### src/rtl/addr_reg_stack.sv
// Address register with load, stride increment, signed offset add and a LIFO return stack.
// Define AR_RETSTACK_EN to build the return stack; without it CALL/RET act as HOLD.
module addr_reg_stack #(
    parameter int WIDTH  = 10,
    parameter int DEPTH  = 4,
    parameter int STRIDE = 1
) (
    input  logic                       clk,
    input  logic                       rst,
    input  logic [2:0]                 op,
    input  logic [WIDTH-1:0]           din,
    input  logic [WIDTH-1:0]           offset,
    output logic [WIDTH-1:0]           addr,
    output logic [$clog2(DEPTH+1)-1:0] depth,
    output logic                       empty,
    output logic                       full,
    output logic                       err
);

    localparam int DW = $clog2(DEPTH + 1);

    localparam logic [2:0] OP_HOLD   = 3'b000;
    localparam logic [2:0] OP_LOAD   = 3'b001;
    localparam logic [2:0] OP_INC    = 3'b010;
    localparam logic [2:0] OP_ADD    = 3'b011;
    localparam logic [2:0] OP_CALL   = 3'b100;
    localparam logic [2:0] OP_RET    = 3'b101;
    localparam logic [2:0] OP_CLRERR = 3'b110;

    localparam logic [WIDTH-1:0] STRIDE_W = WIDTH'(STRIDE);

    logic [WIDTH-1:0] addr_nxt;
    logic             err_nxt;

`ifdef AR_RETSTACK_EN
    localparam int IW = (DEPTH > 1) ? $clog2(DEPTH) : 1;

    logic [WIDTH-1:0] stack [DEPTH];
    logic [DW-1:0]    depth_q;
    logic [DW-1:0]    depth_nxt;
    logic             push_en;
    logic [IW-1:0]    push_idx;
    logic [IW-1:0]    top_idx;

    assign push_idx = IW'(depth_q);
    assign top_idx  = IW'(depth_q - DW'(1));

    always_comb begin
        addr_nxt  = addr;
        err_nxt   = err;
        depth_nxt = depth_q;
        push_en   = 1'b0;
        case (op)
            OP_LOAD:   addr_nxt = din;
            OP_INC:    addr_nxt = addr + STRIDE_W;
            OP_ADD:    addr_nxt = addr + offset;
            OP_CALL: begin
                if (full) begin
                    err_nxt = 1'b1;
                end else begin
                    push_en   = 1'b1;
                    addr_nxt  = din;
                    depth_nxt = depth_q + DW'(1);
                end
            end
            OP_RET: begin
                if (empty) begin
                    err_nxt = 1'b1;
                end else begin
                    addr_nxt  = stack[top_idx];
                    depth_nxt = depth_q - DW'(1);
                end
            end
            OP_CLRERR: err_nxt = 1'b0;
            default:   ;
        endcase
    end

    always_ff @(posedge clk) begin
        if (!rst) begin
            depth_q <= '0;
        end else begin
            depth_q <= depth_nxt;
        end
    end

    // Storage needs no reset: entries at or above depth are never read.
    always_ff @(posedge clk) begin
        if (rst && push_en) begin
            stack[push_idx] <= addr + STRIDE_W;
        end
    end

    assign depth = depth_q;
    assign empty = (depth_q == '0);
    assign full  = (depth_q == DW'(DEPTH));
`else
    always_comb begin
        addr_nxt = addr;
        err_nxt  = err;
        case (op)
            OP_LOAD:   addr_nxt = din;
            OP_INC:    addr_nxt = addr + STRIDE_W;
            OP_ADD:    addr_nxt = addr + offset;
            OP_CLRERR: err_nxt  = 1'b0;
            default:   ;
        endcase
    end

    assign depth = '0;
    assign empty = 1'b1;
    assign full  = 1'b0;
`endif

    always_ff @(posedge clk) begin
        if (!rst) begin
            addr <= '0;
            err  <= 1'b0;
        end else begin
            addr <= addr_nxt;
            err  <= err_nxt;
        end
    end

endmodule

### config.mk
export PLATFORM = asap7
export DESIGN_NAME = addr_reg_stack
export DESIGN_NICKNAME = d
export VERILOG_FILES = /design/src/rtl/addr_reg_stack.sv
export SDC_FILE = /design/constraint.sdc
export NUM_CORES = 1
export LEC_CHECK = 0
export ABC_CLOCK_PERIOD_IN_PS = 630
export CAP_MARGIN = 15
export CELL_PAD_IN_SITES_DETAIL_PLACEMENT = 0
export CELL_PAD_IN_SITES_GLOBAL_PLACEMENT = 1
export CORE_MARGIN = 1.5
export CORE_UTILIZATION = 42
export CORNER = WC
export DETAILED_ROUTE_END_ITERATION = 8
export DONT_BUFFER_PORTS = 1
export PLACE_DENSITY = 0.86
export SYNTH_ARGS = -nofsm -noshare
export SYNTH_HDL_FRONTEND = slang
export SYNTH_SLANG_ARGS = --single-unit
export TNS_END_PERCENT = 20
### constraint.sdc
# times in ps, capacitances in fF
create_clock -name clk -period 630 [get_ports clk]
set_clock_uncertainty 20 [all_clocks]
set_input_delay 94.5 -clock clk [delete_from_list [all_inputs] [get_ports clk]]
set_output_delay 94.5 -clock clk [all_outputs]
set_load 0.5 [all_outputs]
==> results.md, run 1 <==
- Clock tree buffer depth: 2
- # fillers: 238
- Crit path max-delay cell type: DFFHQNx1
- Top post-synthesis cells by area: DFFHQNx1, OA211x2, XNOR2x2
- Post-CTS Setup Inserts: 0
- Critical Path Fanout Max: 5
- Largest net degree at the start of global routing: 17
- Worst-Skew Late Latency: 58 ps
- Clock transition at the registers of the reported paths: 31 ps
- Worst setup EP type: flop
- Largest Register: addr
- Max Fclk: 1.725 GHz
- RSZ-0062 raised after global routing: no
- Cells after synthesis: 178
- # diodes: 0
- Class of the worst hold path: in -> reg
- Outcome: finished clean
- I/O Pins: 41
- FFs w/ async S/R, synth: 0%
- # DRC: 0
- Yosys top cell area share: 15.35%
- H-tree level count: 1
- Port Buffer Count: 0
- LEAKAGE: 224.3 nW
- Routability congestion estimate from global placement: 0.4931
- Gr usage total: 5.607%
- Cell Area, Synth: 19.00 sq um
- Largest register FFs: 10
- Post-cts resize count: 0
- Die Wd: 9.725 um
- WS Path Type: reg -> reg
- Vias: 1,514
- Primary FF master, synth: DFFHQNx1
- Top cells by count, synth: INVx1, BUFx2, OA211x2
- DP Area: 19.46 sq um
- Fraction of layout cells with a size suffix above 1: 33.53%
- Final wirelength: 432 um
- Worst Tran Pin Value: 141.7 ps
- Clock root cell: BUFx2
- Hold_buf cts: 0
- CTS tree: done
- Max VDD drop: 458.3 uV
- Final hold vios: 0
- Fin area: 19.80 sq um
- Core area: 43.39 sq um
- Wirelength per Cell: 1.955 um
- Post-synthesis sequential area ratio: 15.35%
- Setup WS post-layout: 50.25 ps
- WP data arrival: 614 ps
- Final worst path period need: 579.7 ps
- #FFs+latches synth: 10
- Cell with the most instances after synthesis: INVx1
- Place WS: 5.148 ps
- Vias per cell: 6.851
- CP cell instances: NOR2x1, INVx1, FAx1, INVx1, AO221x1, OAI21x1, AO32x1, AO32x1, XNOR2x1, OR3x1, OA211x2
- CTS buffer count: 3
- Avg Synthesized Cell Area: 0.1067 sq um
- First-pass GRT wire length: 695 um
- YS warnings: 1
- Tcrit/Tclk final: 92.02%
- Max-slew headroom: 55.71%
- Initial Util: 43.78%
- Final setup viols: 0
- Die ar.: 94.58 sq um
- Grt ovf: 0
- Pre-antenna DRT Iters: 2
- Post-DP HPWL: 365.2 um
- Layout net count: 200
- Cell Pwr Density: 2362 nW/um^2
- Worst Path Required: 664 ps
- Area Overhead vs Synth: 4.219%
- Synth unique cells: 34
- Num Clock Sinks: 10
- Vias in the first global route: 1,444
- CP max stage delay: 113 ps
- 1st-iter DRT viols: 28
- Antenna-violating nets left: 0
- Crit start category: flop
- Synth area leader: DFFHQNx1
- Standard-cell rows: 24
- Max-cap violations: 0
- Max Transition Viols Final: 0
- Chip height: 9.725 um
- Regs by FF count: addr (10)
[kinds of logic (layout without fill, tap and decap cells)]
family	Yosys count	after routing	share of synthesized area (%)
adders and majority gates	5	5	3.837
DFF	10	10	15.35
xor gates and xnor gates	13	13	11.28
and+or+nand+nor	57	57	27.24
AOI/OAI and AO/OA	46	46	27.63
other	2	6	0.4605
buffers and inverters	45	36	14.20
[cell type report]
class	count	area (sq um)	share of cell area [%]
Clock buffer	4	0.3353	1.694
Inverter	27	1.225	6.186
Multi-Input combinational cell	121	13.30	67.16
Sequential cell	10	2.916	14.73
Tap cell	48	1.400	7.069
Tie cell	6	0.2624	1.325
Timing Repair Buffer	5	0.3645	1.841
[metrics by stage]
step                hold WS [ps]  std cells  power [mW]  util, %  setup TNS [ps]
floorplan                  82.43        182     0.03666        -          -30.05
global placement           79.15        217     0.03566    44.86               0
detailed placement         79.58        217     0.03591    44.86               0
CTS                        11.91        221     0.04676    45.63               0
global route               8.051        221     0.04849    45.63               0
finish                     12.67        221     0.04676    45.63               0
[worst paths after layout]
check | end | cells past startpoint | slack [ps] | start
worst max-delay path | addr[6] | 11 | 50 | addr[0]
worst min-delay path | addr[3] | 1 | 13 | rst
worst max register to register | addr[6] | 11 | 50 | addr[0]
worst min register to register | addr[3] | 2 | 94 | addr[3]
[layer usage]
layer	global-route usage, %	vias up	wire (um)
M7	0	-	0
M2	10.99	789	149
M4	2.263	25	50
M1	-	584	-
M6	0	0	0
M5	2.950	0	33
M3	11.05	116	200
[where the power goes]
part	internal (mW)	switching, mW	leakage [nW]	total (mW)
Clock	0.00604	0.00516	4.71	0.0112
Combinational	0.00910	0.00794	192	0.0172
Sequential	0.0164	0.00195	27.8	0.0183
Total	0.0315	0.0150	224	0.0468
[critical path, delay by kind of cell (launching register included)]
family	cells	cell delay, ps
XOR/XNOR	1	40
adder cells (fa/ha/maj)	1	40
AND/OR/NAND/NOR	2	82
flip-flops	1	113
AO/OA/AOI/OAI	5	222
buffers and inverters	2	57
[cell usage in the layout, fill, tap and decap left out, drive strengths merged]
| cell type | count |
|---|---|
| OR2 | 1 |
| AND3 | 13 |
| AO32 | 6 |
| AND2 | 11 |
| XOR2 | 2 |
| OAI21 | 2 |
| OR3 | 11 |
| FA | 1 |
| OAI22 | 1 |
| AOI211 | 2 |
| OA211 | 14 |
| MAJ | 4 |
| TIELO | 5 |
| AND4 | 5 |
| OA21 | 6 |
| TIEHI | 1 |
| INV | 27 |
| XNOR2 | 11 |
| AO21 | 9 |
| AOI22 | 1 |
| NOR3 | 1 |
| NAND2 | 12 |
| NOR2 | 2 |
| DFFHQN | 10 |
| AO221 | 2 |
| OR4 | 1 |
| BUF | 9 |
| AOI21 | 3 |
Power figures use the tool's default switching activity.
==> inputs of run 2 (changes only) <==
--- a/config.mk
+++ b/config.mk
@@ -7,14 +7,13 @@
 export LEC_CHECK = 0
 export ABC_CLOCK_PERIOD_IN_PS = 630
 export CAP_MARGIN = 15
-export CELL_PAD_IN_SITES_DETAIL_PLACEMENT = 0
-export CELL_PAD_IN_SITES_GLOBAL_PLACEMENT = 1
 export CORE_MARGIN = 1.5
-export CORE_UTILIZATION = 42
+export CORE_UTILIZATION = 41
 export CORNER = WC
 export DETAILED_ROUTE_END_ITERATION = 8
 export DONT_BUFFER_PORTS = 1
-export PLACE_DENSITY = 0.86
+export PLACE_DENSITY = 0.69
+export SKIP_LAST_GASP = 1
 export SYNTH_ARGS = -nofsm -noshare
 export SYNTH_HDL_FRONTEND = slang
 export SYNTH_SLANG_ARGS = --single-unit
==> run 2 against run 1 <==
Sequential share of layout area is 0.087 points higher. Die area is 1.7% higher. Critical endpoint unchanged. Clock power is 24% lower. Global-route usage is 0.35 points lower.
==> results.md, run 2 (synthesis results as in run 1) <==
- Port Buffer Count: 0
- M3 Track Usage GR: 10.90%
- # diodes: 0
- Class of the worst hold path: in -> reg
- Core area: 43.74 sq um
- Grt M4 use: 1.707%
- Clock tree buffer depth: 2
- Outcome: finished clean
- DP Area: 19.46 sq um
- Post-DP HPWL: 367.7 um
- Num Clock Sinks: 10
- Largest net degree at the start of global routing: 17
- I/O Pins: 41
- H-tree level count: 1
- Gr usage total: 5.255%
- CTS buffer count: 3
- WP data arrival: 617 ps
- Area Overhead vs Synth: 3.606%
- # DRC: 0
- Largest Register: addr
- Commonest non-fill, non-tap cells in the layout: INVx1, OA211x2, NAND2x1, AND3x1
- Fraction of layout cells with a size suffix above 1: 33.14%
- Vias in the first global route: 1,434
- Core Util, Final: 45.00%
- Wirelength per Cell: 1.959 um
- Max-slew headroom: 55.79%
- Clock root cell: BUFx2
- Antenna-violating nets left: 0
- Hold_buf cts: 0
- Max Fclk: 1.713 GHz
- Cell Pwr Density: 2241 nW/um^2
- Max VDD drop: 483.8 uV
- GR Layer Usage M2: 9.941%
- Worst Tran Pin Value: 141.5 ps
- Tot Pwr: 0.04411 mW
- Vias: 1,516
- Vias per cell: 6.891
- Die Wd: 9.807 um
- Multi-input logic area: 13.30 sq um
- WS Path Type: reg -> reg
- Largest register FFs: 10
- Busiest grt layer: M3
- Post-CTS Setup Inserts: 0
- Max-cap violations: 0
- 1st-iter DRT viols: 31
- Pre-antenna DRT Iters: 4
- Final hold vios: 0
- # fillers: 250
- Most common cell after layout, fill and taps aside: INVx1
- First-pass GRT wire length: 666 um
- Clock transition at the registers of the reported paths: 28 ps
- Worst-Skew Late Latency: 56 ps
- RSZ-0062 raised after global routing: no
- Fin area: 19.68 sq um
- Post-cts resize count: 0
- Crit start category: flop
- Grt ovf: 0
- Layout net count: 200
- Worst setup EP type: flop
- Final setup viols: 0
- Standard-cell rows: 24
- Die ar.: 96.18 sq um
- Initial Util: 43.43%
- Total negative slack: 0 ps
- Reg area: 2.916 sq um
- Chip height: 9.807 um
- Worst Path Required: 663 ps
- Final wirelength: 431 um
- Routability congestion estimate from global placement: 0.4882
- Tcrit/Tclk final: 92.68%
- Critical Path Fanout Max: 5
- Final worst path period need: 583.9 ps
- LEAKAGE: 222.4 nW
- Max Transition Viols Final: 0
- CTS tree: done
- Regs by FF count: addr (10)
==> run 2: cell types whose count changed in the layout (fill, tap and decap cells not counted), sizes merged <==
| cell | delta |
|---|---|
| BUF | -1 |
==> run 2: per-stage QoR <==
step	std cells	hold slack, ps	worst slack (ps)
after detailed placement	217	80.14	2.356
after floorplan	182	82.43	-16.52
after CTS	220	14.77	48.91
final	220	14.87	46.12
after global routing	220	11.93	27.83
after global placement	217	78.97	16.62
==> run 2: worst paths after layout <==
check | from | end | slack (ps) | cells past startpoint
max | addr[0] | addr[6] | 46 | 11
min | rst | addr[3] | 15 | 1
max reg2reg | addr[0] | addr[6] | 46 | 11
min reg2reg | addr[3] | addr[3] | 96 | 2
==> run 2: area by class of cell <==
cell class / instances / share of cell area (%)
tap: 48 / 7.111
multi-input combinational: 121 / 67.56
timing repair buffer: 5 / 1.852
inverter: 27 / 6.222
tie: 6 / 1.333
clock buffer: 3 / 1.111
sequential: 10 / 14.81
==> run 2: worst max-delay path, stage by stage (launching register included) <==
cell,delay (ps)
DFFHQNx1,114
NOR2x1,40
INVx1,31
FAx1,39
INVx1,28
AO221x1,44
OAI21x1,18
AO32x1,51
AO32x1,57
XNOR2x1,40
OR3x1,43
OA211x2,52
==> run 2: report_power, final <==
part           total (mW)  switching (mW)  leakage [nW]  internal [mW]
registers          0.0184         0.00196          27.8         0.0164
logic              0.0173         0.00797           192        0.00910
clock network     0.00850         0.00469          2.83        0.00381
total              0.0441          0.0146           222         0.0293
==> run 2: metal layers <==
metal | up-vias | wire, um
M3 | 120 | 203
M6 | 0 | 0
M7 | - | 0
M4 | 33 | 47
M1 | 584 | -
M2 | 779 | 144
M5 | 0 | 36
==> inputs of run 3 (changes only) <==
--- a/config.mk
+++ b/config.mk
@@ -12,8 +12,9 @@
 export CORNER = WC
 export DETAILED_ROUTE_END_ITERATION = 8
 export DONT_BUFFER_PORTS = 1
-export PLACE_DENSITY = 0.69
+export PLACE_DENSITY_LB_ADDON = 0.12
 export SKIP_LAST_GASP = 1
+export SLEW_MARGIN = 20
 export SYNTH_ARGS = -nofsm -noshare
 export SYNTH_HDL_FRONTEND = slang
 export SYNTH_SLANG_ARGS = --single-unit
==> run 3 against run 2 <==
Hold slack lost 3.0 ps. Total power is 6.2% higher. Flip-flop and latch count stayed put. Cell area increased by 0.96%. Die area did not move. Non-clock buffer count grew 1. Worst setup slack improved by 21 ps. Critical path depth is 2 higher. Fmax up 3.7%. Sequential power is essentially flat. Routed wire length up 0.46%. Critical endpoint unchanged. Highest routed layer unchanged.
==> results.md, run 3 (synthesis results as in run 1) <==
- Outcome: finished clean
- M3 Track Usage GR: 9.659%
- Area Overhead vs Synth: 4.603%
- Cell Pwr Density: 2358 nW/um^2
- CTS tree: done
- Post-CTS Setup Inserts: 0
- Clock root cell: BUFx2
- Internal power: 0.03158 mW
- Commonest non-fill, non-tap cells in the layout: INVx1, OA211x2, NAND2x1, AND3x1
- Antenna-violating nets left: 0
- Final hold vios: 0
- Sw Share: 32.12%
- Busiest grt layer: M2
- # DRC: 0
- Final worst path period need: 563.2 ps
- CTS buffer count: 3
- Clock power share: 23.9%
- Hold_buf cts: 0
- Routability congestion estimate from global placement: 0.4902
- Worst-Skew Late Latency: 58 ps
- Largest register FFs: 10
- # diodes: 0
- Fin Hold WS: 11.90 ps
- Vias in the first global route: 1,440
- Layout net count: 201
- Crit start category: input pin
- LEAKAGE: 225.3 nW
- Worst setup EP type: flop
- Class of the worst hold path: in -> reg
- RSZ-0062 raised after global routing: no
- Max-cap violations: 0
- Clock transition at the registers of the reported paths: 32 ps
- Regs by FF count: addr (10)
- Standard-cell rows: 24
- Tcrit/Tclk final: 89.39%
- Combinational fraction of design power: 37.3%
- 1st-iter DRT viols: 45
- Pre-antenna DRT Iters: 4
- Max Fclk: 1.776 GHz
- Chip height: 9.807 um
- Final wirelength: 433 um
- Num Clock Sinks: 10
- Clock tree buffer depth: 2
- Wirelength per Cell: 1.950 um
- Sequential power share: 38.7%
- Port Buffer Count: 0
- I/O Pins: 41
- First-pass GRT wire length: 691 um
- H-tree level count: 1
- NetSw: 0.01505 mW
- Gr usage total: 5.480%
- GR Layer Usage M2: 11.95%
- Die ar.: 96.18 sq um
- Die Wd: 9.807 um
- Max Transition Viols Final: 0
- Post-cts resize count: 0
- Vias: 1,544
- Critical Path Fanout Max: 2
- WP data arrival: 595 ps
- Max VDD drop: 424.3 uV
- Core area: 43.74 sq um
- Fraction of layout cells with a size suffix above 1: 33.91%
- Grt ovf: 0
- Tot Pwr: 0.04686 mW
- Largest net degree at the start of global routing: 17
- Post-DP HPWL: 368.1 um
- Most common cell after layout, fill and taps aside: INVx1
- Grt M4 use: 2.331%
- Worst Path Required: 662 ps
- Initial Util: 43.43%
- Worst Tran Pin Value: 138.9 ps
- Vias per cell: 6.955
- WS Path Type: in -> reg
- Largest Register: addr
- Max-slew headroom: 56.59%
- Final setup viols: 0
==> run 3: cell types whose count changed in the layout (fill, tap and decap cells not counted) <==
cell and change:
BUFx4f +1, BUFx2 +1
==> run 3: layer usage <==
metal / part of all wire [%] / up-vias / routed length (um)
M2: 39 / 826 / 168
M6: 0 / 0 / 0
M3: 42 / 102 / 183
M1: - / 586 / -
M7: 0 / - / 0
M4: 11 / 30 / 47
M5: 7.9 / 0 / 34
==> run 3: worst paths after layout <==
check	slack, ps	cells after the start	startpoint	end
min reg2reg	99	2	addr[3]	addr[3]
min	12	1	rst	addr[2]
max	67	13	offset[0]	addr[6]
max reg2reg	84	11	addr[0]	addr[6]
==> run 3: cell type report <==
type,instances,area (sq um)
Sequential cell,10,2.916
Inverter,27,1.225
Timing Repair Buffer,6,0.4374
Clock buffer,4,0.3353
Tie cell,6,0.2624
Tap cell,48,1.400
Fill cell,250,23.87
Multi-Input combinational cell,121,13.30
==> run 3: metrics by stage <==
| stage | setup TNS (ps) | std cells | area, sq um | setup WS [ps] | util, % |
|---|---|---|---|---|---|
| 6_report | 0 | 222 | 19.87 | 66.82 | 45.43 |
| 5_1_grt | 0 | 222 | 19.87 | 54.37 | 45.43 |
| 4_1_cts | 0 | 222 | 19.87 | 70.14 | 45.43 |
| 3_5_place_dp | 0 | 218 | 19.54 | 6.828 | 44.67 |
| 3_3_place_gp | 0 | 218 | 19.54 | 18.32 | 44.67 |
| 2_1_floorplan | -30.05 | 182 | 19.51 | -16.52 | - |
==> run 3: power by group through the flow <==
stage	Clock (mW)	Combinational, mW	Sequential [mW]
2_1_floorplan	0	0.0186	0.0181
3_3_place_gp	0	0.0174	0.0186
3_5_place_dp	0	0.0175	0.0186
4_1_cts	0.0113	0.0176	0.0181
5_1_grt	0.0121	0.0185	0.0182
6_report	0.0112	0.0175	0.0181
==> run 3: critical path, cell delays in order <==
cell and delay (ps):
INVx1 16, AND4x2 61, NOR2x1 23, INVx1 26, FAx1 38, INVx1 28
AO221x1 45, OAI21x1 18, AO32x1 51, AO32x1 57, XNOR2x1 40, OR3x1 43
OA211x2 53
